### src/rtl/seq_lock_pkg.sv
// Shared state encoding and helpers for the serial combination lock.
package seq_lock_pkg;

   typedef enum logic [2:0] {
      ST_IDLE     = 3'd0,
      ST_ENTRY    = 3'd1,
      ST_UNLOCKED = 3'd2,
      ST_PROGRAM  = 3'd3,
      ST_LOCKOUT  = 3'd4
   } lock_state_e;

   // Seven-segment decoder code for a state; equals the state encoding.
   function automatic logic [2:0] state_to_code(input lock_state_e s);
      return s;
   endfunction

   function automatic int unsigned max3(input int unsigned a,
                                        input int unsigned b,
                                        input int unsigned c);
      int unsigned m;
      m = (a > b) ? a : b;
      return (m > c) ? m : c;
   endfunction

endpackage

### src/rtl/lock_tick_timer.sv
// Loadable down-counter shared by all timed lock states.
module lock_tick_timer #(
   parameter int unsigned WIDTH = 4
) (
   input  logic             clk_100Mhz,
   input  logic             reset,
   input  logic             load,
   input  logic [WIDTH-1:0] load_val,
   input  logic             tick,
   output logic             zero
);

   logic [WIDTH-1:0] count;

   // Load has priority over a coincident tick; counting stops at zero.
   always_ff @(posedge clk_100Mhz or negedge reset) begin
      if (!reset)
         count <= '0;
      else if (load)
         count <= load_val;
      else if (tick && (count != '0))
         count <= count - 1'b1;
   end

   assign zero = (count == '0);

endmodule

### src/rtl/seq_lock_prog.sv
// Serial combination lock with run-time programmable code, failed-attempt
// lockout, inter-digit timeout and auto-relock.
module seq_lock_prog
   import seq_lock_pkg::*;
#(
   parameter int unsigned           CODE_LEN      = 6,
   parameter logic [CODE_LEN-1:0]   DEFAULT_CODE  = 6'b010111,
   parameter int unsigned           MAX_FAIL      = 3,
   parameter int unsigned           TIMEOUT_TICKS = 4,
   parameter int unsigned           LOCKOUT_TICKS = 8,
   parameter int unsigned           UNLOCK_TICKS  = 5
) (
   input  logic                              clk_100Mhz,
   input  logic                              reset,
   input  logic                              tick,
   input  logic                              pulse_zero,
   input  logic                              pulse_one,
   input  logic                              prog_req,
   input  logic                              lock_cmd,
   output logic                              unlocked,
   output logic                              lockout,
   output logic                              fail_pulse,
   output logic                              prog_done,
   output logic [$clog2(CODE_LEN+1)-1:0]     digit_cnt,
   output logic [$clog2(MAX_FAIL+1)-1:0]     fail_cnt,
   output logic [2:0]                        state_code
);

   localparam int unsigned DW = $clog2(CODE_LEN + 1);
   localparam int unsigned FW = $clog2(MAX_FAIL + 1);
   localparam int unsigned TW = $clog2(max3(TIMEOUT_TICKS, LOCKOUT_TICKS, UNLOCK_TICKS)) + 1;

   localparam logic [DW-1:0] CNT_FULL   = DW'(CODE_LEN);
   localparam logic [FW-1:0] FAIL_LIMIT = FW'(MAX_FAIL);
   localparam logic [TW-1:0] T_TIMEOUT  = TW'(TIMEOUT_TICKS);
   localparam logic [TW-1:0] T_LOCKOUT  = TW'(LOCKOUT_TICKS);
   localparam logic [TW-1:0] T_UNLOCK   = TW'(UNLOCK_TICKS);

   lock_state_e          state, state_nxt;
   logic [CODE_LEN-1:0]  sr, sr_nxt;
   logic [CODE_LEN-1:0]  code, code_nxt;
   logic [DW-1:0]        dcnt_nxt, dcnt_inc;
   logic [FW-1:0]        fcnt_nxt, fcnt_inc;
   logic                 cmp_q, cmp_nxt;
   logic                 match_q, match_nxt;
   logic                 fail_nxt, done_nxt;
   logic                 tmr_load, tmr_zero;
   logic [TW-1:0]        tmr_val;
   logic                 digit_valid;
   logic [CODE_LEN-1:0]  shifted;

   assign digit_valid = pulse_zero ^ pulse_one;
   assign shifted     = {sr[CODE_LEN-2:0], pulse_one};
   assign dcnt_inc    = digit_cnt + 1'b1;
   assign fcnt_inc    = fail_cnt + 1'b1;

   lock_tick_timer #(.WIDTH(TW)) u_timer (
      .clk_100Mhz (clk_100Mhz),
      .reset      (reset),
      .load       (tmr_load),
      .load_val   (tmr_val),
      .tick       (tick),
      .zero       (tmr_zero)
   );

   // State and datapath registers; the code register returns to default on reset.
   always_ff @(posedge clk_100Mhz or negedge reset) begin
      if (!reset) begin
         state      <= ST_IDLE;
         sr         <= '0;
         code       <= DEFAULT_CODE;
         digit_cnt  <= '0;
         fail_cnt   <= '0;
         cmp_q      <= 1'b0;
         match_q    <= 1'b0;
         fail_pulse <= 1'b0;
         prog_done  <= 1'b0;
      end else begin
         state      <= state_nxt;
         sr         <= sr_nxt;
         code       <= code_nxt;
         digit_cnt  <= dcnt_nxt;
         fail_cnt   <= fcnt_nxt;
         cmp_q      <= cmp_nxt;
         match_q    <= match_nxt;
         fail_pulse <= fail_nxt;
         prog_done  <= done_nxt;
      end
   end

   // Next-state and datapath control. A full attempt spends one cycle
   // registering the comparison and one acting on it, so unlocked rises
   // two edges after the last digit; digits in that window are dropped.
   always_comb begin
      state_nxt = state;
      sr_nxt    = sr;
      code_nxt  = code;
      dcnt_nxt  = digit_cnt;
      fcnt_nxt  = fail_cnt;
      cmp_nxt   = 1'b0;
      match_nxt = match_q;
      fail_nxt  = 1'b0;
      done_nxt  = 1'b0;
      tmr_load  = 1'b0;
      tmr_val   = '0;
      case (state)
         ST_IDLE: begin
            if (digit_valid) begin
               state_nxt = ST_ENTRY;
               sr_nxt    = shifted;
               dcnt_nxt  = DW'(1);
               tmr_load  = 1'b1;
               tmr_val   = T_TIMEOUT;
            end
         end
         ST_ENTRY: begin
            if (cmp_q) begin
               dcnt_nxt = '0;
               if (match_q) begin
                  state_nxt = ST_UNLOCKED;
                  fcnt_nxt  = '0;
                  tmr_load  = 1'b1;
                  tmr_val   = T_UNLOCK;
               end else begin
                  fail_nxt = 1'b1;
                  fcnt_nxt = fcnt_inc;
                  if (fcnt_inc == FAIL_LIMIT) begin
                     state_nxt = ST_LOCKOUT;
                     tmr_load  = 1'b1;
                     tmr_val   = T_LOCKOUT;
                  end else begin
                     state_nxt = ST_IDLE;
                  end
               end
            end else if (digit_cnt == CNT_FULL) begin
               cmp_nxt   = 1'b1;
               match_nxt = (sr == code);
            end else if (digit_valid) begin
               sr_nxt   = shifted;
               dcnt_nxt = dcnt_inc;
               tmr_load = 1'b1;
               tmr_val  = T_TIMEOUT;
            end else if (tmr_zero) begin
               state_nxt = ST_IDLE;
               dcnt_nxt  = '0;
            end
         end
         ST_UNLOCKED: begin
            if (lock_cmd) begin
               state_nxt = ST_IDLE;
            end else if (prog_req) begin
               state_nxt = ST_PROGRAM;
               dcnt_nxt  = '0;
               tmr_load  = 1'b1;
               tmr_val   = T_TIMEOUT;
            end else if (tmr_zero) begin
               state_nxt = ST_IDLE;
            end
         end
         ST_PROGRAM: begin
            if (lock_cmd) begin
               state_nxt = ST_IDLE;
               dcnt_nxt  = '0;
            end else if (digit_cnt == CNT_FULL) begin
               code_nxt  = sr;
               done_nxt  = 1'b1;
               state_nxt = ST_IDLE;
               dcnt_nxt  = '0;
            end else if (digit_valid) begin
               sr_nxt   = shifted;
               dcnt_nxt = dcnt_inc;
               tmr_load = 1'b1;
               tmr_val  = T_TIMEOUT;
            end else if (tmr_zero) begin
               state_nxt = ST_IDLE;
               dcnt_nxt  = '0;
            end
         end
         ST_LOCKOUT: begin
            if (tmr_zero) begin
               state_nxt = ST_IDLE;
               fcnt_nxt  = '0;
            end
         end
         default: begin
            state_nxt = ST_IDLE;
            dcnt_nxt  = '0;
         end
      endcase
   end

   assign unlocked   = (state == ST_UNLOCKED);
   assign lockout    = (state == ST_LOCKOUT);
   assign state_code = state_to_code(state);

endmodule

### config.mk
export PLATFORM = ihp-sg13g2
export DESIGN_NAME = seq_lock_prog
export DESIGN_NICKNAME = d
export VERILOG_FILES = /design/src/rtl/seq_lock_pkg.sv /design/src/rtl/lock_tick_timer.sv /design/src/rtl/seq_lock_prog.sv
export SDC_FILE = /design/constraint.sdc
export NUM_CORES = 1
export LEC_CHECK = 0
export BUFFER_PORTS_ARGS = -buffer_cell sg13g2_buf_1
export CAP_MARGIN = 25
export CORE_MARGIN = 18
export CORE_UTILIZATION = 61
export DETAILED_ROUTE_END_ITERATION = 16
export PLACE_DENSITY = 0.86
export RECOVER_POWER = 100
export SLEW_MARGIN = 20
export SYNTH_ARGS = -nofsm -noshare
export SYNTH_HDL_FRONTEND = slang
export SYNTH_SLANG_ARGS = --single-unit
### constraint.sdc
create_clock -name clk_100Mhz -period 2.5 [get_ports clk_100Mhz]
set_input_delay 0 -clock clk_100Mhz [delete_from_list [all_inputs] [get_ports clk_100Mhz]]
set_output_delay 0 -clock clk_100Mhz [all_outputs]
set_load 0.02 [all_outputs]
==> results of run 1 <==
[report_power, final]
part	total (W)	internal, W	switching, W
clock	0.000119	0.0000402	0.0000792
sequential	0.000826	0.000754	0.0000720
combinational	0.000322	0.000151	0.000171
total	0.00127	0.000946	0.000322
[worst paths after layout]
path	end	slack [ps]
setup / recovery	u_timer.count[3]	1180
hold / removal	sr[0]	40
setup reg to reg	u_timer.count[3]	1180
hold reg to reg	code[1]	330
max in group asynchronous	sr[4]	1460
min in group asynchronous	digit_cnt[2]	350
[flip-flops by register name, summed over array words and instances, names as in the netlist]
register	flops
u_timer.count	4
state_code	3
code	6
match_q	1
digit_cnt	3
fail_cnt	2
cmp_q	1
prog_done	1
sr	6
fail_pulse	1
[area by class of cell]
cell class,count,share of cell area
timing repair buffer,25,0.0695
sequential,28,0.500
inverter,8,0.0159
clock buffer,5,0.0165
multi-input combinational,99,0.398
[metal layers]
layer / global-route usage / share of wire / wire [µm] / up-vias
Metal1: - / - / - / 563
Metal2: 0.155 / 0.52 / 2060 / 474
Metal3: 0.0893 / 0.42 / 1660 / 44
Metal4: 0.00544 / 0.057 / 223 / 0
Metal5: 0 / 0 / 0 / -
[placed cells by master (no fill, tap or decap), types with 4 or more instances in the layout]
master     n
nor2b_1    5
mux2_1    11
dfrbpq_1  28
inv_1      8
nand2_1    8
a21oi_1   11
xnor2_1    8
buf_2      5
nand3_1    7
nand3b_1   4
o21ai_1    8
nor2_1    12
buf_1     24
[through the flow]
stage          worst slack, ps  std cells  hold WS [ps]   util  total power [W]
2_1_floorplan             1400        138          97.0      -          0.00107
3_3_place_gp              1350        159           183  0.691          0.00114
3_5_place_dp              1260        159           189  0.691          0.00116
4_1_cts                   1220        165          38.9  0.707          0.00128
5_1_grt                   1040        165          41.0  0.705          0.00133
6_report                  1180        165          43.1  0.705          0.00127
[logic make-up after synthesis]
logic type,share of synthesized area
DFF,0.536
muxes,0.0780
AOI/OAI and AO/OA,0.0964
buffers and inverters,0.0354
xor gates and xnor gates,0.0510
and+or+nand+nor,0.203
[worst max-delay path, stage by stage, from the launching register on]
cell,delay [ps]
dfrbpq_1,250
nor2_1,200
and3_1,240
or4_1,260
nand2_1,140
o21ai_1,100
[timing repair]
item                                    4_1_cts  5_1_grt
hold buffers                                  1        0
hold endpoints to repair                      1        0
endpoints found under the setup margin        0        0
resized for setup                             0        0
==> flow_summary.toml, run 1 <==
[synth]
synth_cell_types = 30
synthFlopType = "dfrbpq_1"
ys_seq_elements = 28
yosysMostFrequentCell = "dfrbpq_1"
ys_warn_count = 1
synth_nets = 145
avgSynthCellArea_um2 = 18.6
synth_top_cells_by_count = "28 x dfrbpq_1, 11 x a21oi_1, 11 x mux2_1, 11 x nor2_1"
synth_top_area_share = 0.536
yosys-top-cells-area = "dfrbpq_1 54%, mux2_1 7.8%, xnor2_1 4.5%"
postSynthCellCount = 138
seq_area_frac_synth = 0.536
synth_area_um2 = 2560
synth.largest_area_cell = "dfrbpq_1"

[place]
dpl_cell_area_um2 = 2690
port_buffers = 18
gp_congestion = 0.532
dp_hpwl_um = 3210

[critical_path]
crit_path_start = "state_code[2]"
cp-start-kind = "register"
cp.arrival_ps = 1400
path_max_fanout = 8
timing.rr.start = "state_code[2]"
crit_type = "register to register"
cp.required_ps = 2570
reg2regPathDepth = 5
end_kind = "register"

[route]
first_iter_violations = 122
antenna_left = 0
viasPerCell = 6.55
wirelength_um = 3950
vias = 1081
avgRoutedWirePerCell_um = 23.9
first_pass_iters = 4
drc = 0

[clocking]
path_clk_slew_ps = 80
clkLatencyLatePin_ps = 200
cts_max_path_buffers = 2
numCtsBuffers = 5
cts_setup_buffers = 0
htree_levels = 2
cts-root-buf = "buf_2"
cts_tree = "built"
numClockSinks = 28

[sta]
finalHoldViolCount = 0
tns_ps = 0
drv_fanout = 0
final_max_slew_viol_count = 0
fmax_ghz = 0.755
tightest_slew_ps = 360
finalSetupViolations = 0
finalClockSkew_ps = 8.52
max-slew-margin-rel = 0.857
rsz0062_at_grt = "no"
period_share = 0.530
period_needed_ps = 1320

[flow_run]
maxCapViolations = 0

[finish]
drive_above_1_share = 0.0424
multiInputGateArea_um2 = 1090
final_area_um2 = 2740
regArea_um2 = 1370
insertedDiodeCount = 0
syn_to_final_growth_pct = 7.09
nNetsFinal = 174
fillers = 171

[global_routing]
grt_max_degree = 9
grt_pass1_vias = 1113
grt_pass1_wl_um = 6520
track_usage = 0.0603
grt.overflow.total = 0
antenna_found_initial = 0

[die]
tap_cells = 0
die_h_um = 101
pin_count = 19
core_um2 = 3890
num_rows = 16
fp.dieW_um = 101
start_util = 0.658
dieArea_um2 = 10200

[hold_path]
holdPathStages = 2
min_path_type = "input port to register"
min_from = "pulse_one"

[power]
leakage_nw = 87.6
peakVddDrop_v = 0.00157
power_density_nw_per_um2 = 463

[status]
status = "completed"
No activity file was read; power rests on OpenSTA's default activity.
==> run 2, diff against run 1 <==
Settings changed: CORE_UTILIZATION 61 to 57, PLACE_DENSITY 0.86 to 0.81.
Clock period 2.5 ns to 1.3 ns, I/O delays scaled along.
==> run 2 against run 1 <==
Net effect: core utilization down 5.9 points; non-clock buffer count increased by 5; clock skew down 4.8 ps; fmax rose by 11%; die area rose by 4.5%; clock power rose by 100%; power up 94%; critical endpoint is now u_timer.count[2]; largest cell class unchanged; highest routed layer unchanged.
==> flow_summary.toml, run 2 (synthesis gave the netlist of run 1 again) <==
[finish]
insertedDiodeCount = 0
nNetsFinal = 179
syn_to_final_growth_pct = 8.08
drive_above_1_share = 0.0529
layout_commonest_cell = "buf_1"
mostFrequentLayoutCells = "30 x buf_1, 28 x dfrbpq_1, 11 x nor2_1, 11 x a21oi_1, 11 x mux2_1"
largestRegisters = "code: 6 flops, sr: 6 flops, u_timer.count: 4 flops"
final_area_um2 = 2770

[clocking]
cts-root-buf = "buf_2"
cts_tree = "built"
cts_hold_buf = 0
numClockSinks = 28
numCtsBuffers = 5
cts_max_path_buffers = 2
path_clk_slew_ps = 70
htree_levels = 2
clkLatencyLatePin_ps = 210

[global_routing]
metal4_usage = 0.00138
grt.overflow.total = 0
metal3_usage = 0.0852
track_usage = 0.0579
grt_use_metal2 = 0.155
top_usage_layer = "Metal2"
antenna_found_initial = 0
grt_pass1_vias = 1123
grt_pass1_wl_um = 6820
grt_max_degree = 9

[die]
dieArea_um2 = 10600
fp.dieW_um = 103
die_h_um = 103
num_rows = 17
pin_count = 19
start_util = 0.597
tap_cells = 0
core_um2 = 4290

[critical_path]
cp.arrival_ps = 1280
max_stage_delay_ps = 350
path_max_fanout = 8
cp.required_ps = 1380
path_cells = "nor2_2 > and3_1 > or4_2 > nor2b_1 > o21ai_1"
crit_type = "register to register"
cp-start-kind = "register"
crit_slowest_cell = "or4_2"
end_kind = "register"

[flow_run]
maxCapViolations = 0

[sta]
tns_ps = 0
finalSetupViolations = 0
fmax_ghz = 0.839
final_max_slew_viol_count = 0
max-slew-margin-rel = 0.897
drv_fanout = 0
finalHoldViolCount = 0
rsz0062_at_grt = "no"
period_share = 0.917
finalClockSkew_ps = 3.70
tightest_slew_ps = 259
period_needed_ps = 1190

[power]
switchingPower_w = 0.000629
leakage_nw = 106
pwr-share-seq = 0.643
peakVddDrop_v = 0.00507
swShare = 0.255
power_density_nw_per_um2 = 891
internal_power_w = 0.00184
clockPowerShare = 0.097
power_frac_comb = 0.259

[route]
avgRoutedWirePerCell_um = 23.3
first_iter_violations = 47
viasPerCell = 6.50
antenna_left = 0
drc = 0
first_pass_iters = 4
wirelength_um = 3960
vias = 1105

[hold_path]
min_path_type = "input port to register"

[place]
dpl_cell_area_um2 = 2710
gp_congestion = 0.532
port_buffers = 18
dp_hpwl_um = 3170

[status]
status = "completed"
## run 2: cell count changes in the layout (fill, tap and decap cells not counted), sizes merged
cell / before / now
buf: 29 / 35
dlygate4sd3: 1 / 0
## run 2: what timing repair did
action	in CTS	in global routing
endpoints found under the setup margin	0	2
gates resized for setup	0	2
setup buffers	0	3
## run 2: area by class of cell
class,instances,area [µm²]
Multi-Input combinational cell,99,1090
Timing Repair Buffer,30,218
Fill cell,223,1520
Sequential cell,28,1370
Clock buffer,5,45.4
Inverter,8,43.5
## run 2: critical path: cells and delay by family (launching register included)
| kind | cells | cell delay, ps |
|---|---|---|
| flops | 1 | 280 |
| simple gates | 4 | 710 |
| compound gates | 1 | 80 |
## run 2: per-stage QoR
step / power [W] / util / hold WS, ps / std cells / setup slack (ps)
after floorplan: 0.00206 / - / 97.0 / 138 / 203
after global placement: 0.00221 / 0.632 / 248 / 162 / 198
after detailed placement: 0.00223 / 0.632 / 247 / 162 / 107
after CTS: 0.00246 / 0.642 / 20.7 / 167 / 76.8
after global routing: 0.00260 / 0.645 / 6.97 / 170 / 9.70
final: 0.00247 / 0.645 / 23.0 / 170 / 108
## run 2: path summary, 6_finish.rpt
path | endpoint | cells past startpoint | from | slack [ps]
setup / recovery | u_timer.count[2] | 5 | state_code[2] | 110
hold / removal | sr[0] | 2 | pulse_one | 20
setup reg to reg | u_timer.count[2] | 5 | state_code[2] | 110
hold reg to reg | code[1] | 2 | code[1] | 330
max in group asynchronous | digit_cnt[0] | 2 | reset | 940
min in group asynchronous | sr[0] | 1 | reset | 60
## run 2: per-layer routing
metal | up-vias | routed length (µm) | share of wire
Metal1 | 574 | - | -
Metal2 | 515 | 2130 | 0.54
Metal3 | 16 | 1750 | 0.44
Metal4 | 0 | 71 | 0.018
Metal5 | - | 0 | 0
## run 2: power by group through the flow
stage	combinational, W	sequential (W)	clock, W
after floorplan	0.000425	0.00163	0
after global placement	0.000600	0.00161	0
after detailed placement	0.000617	0.00162	0
after CTS	0.000620	0.00159	0.000247
after global routing	0.000721	0.00161	0.000277
final	0.000639	0.00159	0.000240
==> run 3, diff against run 2 <==
Settings changed: CORE_MARGIN 18 to 25, SETUP_SLACK_MARGIN set to 0.2.
==> run 3 against run 2 <==
Net effect: power rose by 3.3%; hold slack improved by 14 ps; clock skew rose by 11 ps; fmax rose by 2.1%; sequential power barely moved; non-clock buffer count rose by 12; global-route usage fell by 1.0 points; core utilization rose by 3.5 points; worst setup slack improved by 25 ps; cell count rose by 7.1%; clock power barely moved.
==> flow_summary.toml, run 3 (synthesis gave the netlist of run 1 again) <==
[finish]
fillers = 194
layout_commonest_cell = "buf_1"
syn_to_final_growth_pct = 13.0
insertedDiodeCount = 0
mostFrequentLayoutCells = "39 x buf_1, 28 x dfrbpq_1, 11 x nor2_1, 11 x a21oi_1, 11 x mux2_1"
drive_above_1_share = 0.0824
multiInputGateArea_um2 = 1100
largestRegisters = "code: 6 flops, sr: 6 flops, u_timer.count: 4 flops"
nNetsFinal = 191
regArea_um2 = 1370
final_area_um2 = 2890
layout.cells.non_filler = 182

[route]
viasPerCell = 6.36
drc = 0
vias = 1157
avgRoutedWirePerCell_um = 25.3
wirelength_um = 4610
antenna_left = 0
first_pass_iters = 4
first_iter_violations = 102

[status]
status = "completed"

[sta]
rsz0062_at_grt = "yes"
tns_ps = 0
tightest_slew_ps = 294
finalClockSkew_ps = 14.8
period_needed_ps = 1170
finalHoldViolCount = 0
hold_ws_ps = 37.1
drv_fanout = 0
finalSetupViolations = 0
period_share = 0.898
final_max_slew_viol_count = 0
max-slew-margin-rel = 0.883
fmax_ghz = 0.856

[die]
die_h_um = 117
start_util = 0.601
num_rows = 17
core_um2 = 4260
pin_count = 19
fp.dieW_um = 117
dieArea_um2 = 13700
tap_cells = 0

[critical_path]
cp.arrival_ps = 1230
path_max_fanout = 7
end_kind = "register"
crit_type = "register to register"
cp.required_ps = 1360
cp-start-kind = "register"

[place]
dpl_cell_area_um2 = 2700
port_buffers = 18
dp_hpwl_um = 3490
numPlacedInstances = 161
gp_congestion = 0.516

[global_routing]
grt_max_degree = 9
grt.overflow.total = 0
grt_pass1_wl_um = 7430
grt_pass1_vias = 1175
antenna_found_initial = 0
track_usage = 0.0475

[clocking]
cts_hold_buf = 0
path_clk_slew_ps = 80
numClockSinks = 28
htree_levels = 2
clkLatencyLatePin_ps = 200
cts_max_path_buffers = 2
numCtsBuffers = 5
cts_tree = "built"
cts-root-buf = "buf_2"

[power]
power_density_nw_per_um2 = 880
internal_power_w = 0.00188
switchingPower_w = 0.000673
swShare = 0.264
peakVddDrop_v = 0.00527
pwr-share-seq = 0.628
clockPowerShare = 0.095
power_frac_comb = 0.277
leakage_nw = 102

[flow_run]
maxCapViolations = 0

[hold_path]
min_path_type = "input port to register"
[run 3: cell count changes in the layout (fill, tap and decap cells not counted)]
cell	delta
and3_1	-1
and3_2	+1
buf_1	+9
buf_2	+1
buf_4	+1
buf_8	+1
nor2b_1	-1
nor2b_2	+1
nor4_1	-1
nor4_2	+1
[run 3: what timing repair did]
action                     CTS  global route
setup endpoints to repair   20            16
pin swaps                    2             5
gates resized for setup      7             7
setup buffers                2            14
[run 3: path summary, 6_finish.rpt]
kind / start / to / slack, ps / cells after the start
max: state_code[0] / u_timer.count[0] / 130 / 7
min: pulse_one / sr[0] / 40 / 2
max reg2reg: state_code[0] / u_timer.count[0] / 130 / 7
min reg2reg: code[1] / code[1] / 330 / 2
max in group asynchronous: reset / fail_pulse / 1000 / 2
min in group asynchronous: reset / sr[3] / 220 / 2
[run 3: power groups by stage]
stage               Combinational (W)  Sequential (W)  Clock (W)
finish                       0.000705         0.00160   0.000242
global route                 0.000778         0.00162   0.000273
CTS                          0.000659         0.00160   0.000245
detailed placement           0.000622         0.00162          0
global placement             0.000600         0.00161          0
floorplan                    0.000425         0.00163          0
[run 3: metrics by stage]
step | power (W) | utilization | worst slack [ps]
2_1_floorplan | 0.00206 | - | 203
3_3_place_gp | 0.00221 | 0.635 | 189
3_5_place_dp | 0.00225 | 0.635 | 43.0
4_1_cts | 0.00251 | 0.656 | 195
5_1_grt | 0.00267 | 0.680 | 81.0
6_report | 0.00255 | 0.680 | 132
[run 3: final cells by class]
class                   count  share of cell area
clock buffers               5              0.0157
repair buffers             42               0.114
flip-flops and latches     28               0.474
inverters                   8              0.0150
multi-input cells          99               0.381
[run 3: metal layers]
layer	routed length, µm	up-vias	global-route usage
Metal3	1860	30	0.0694
Metal4	132	0	0.00135
Metal1	-	603	-
Metal5	0	-	0
Metal2	2620	524	0.126
[run 3: critical path: stages, from the launching register on]
cell and delay (ps):
dfrbpq_1 250, buf_1 130, buf_1 110, and3_2 160, or4_2 110, buf_8 90, nand2_1 80, o21ai_1 100
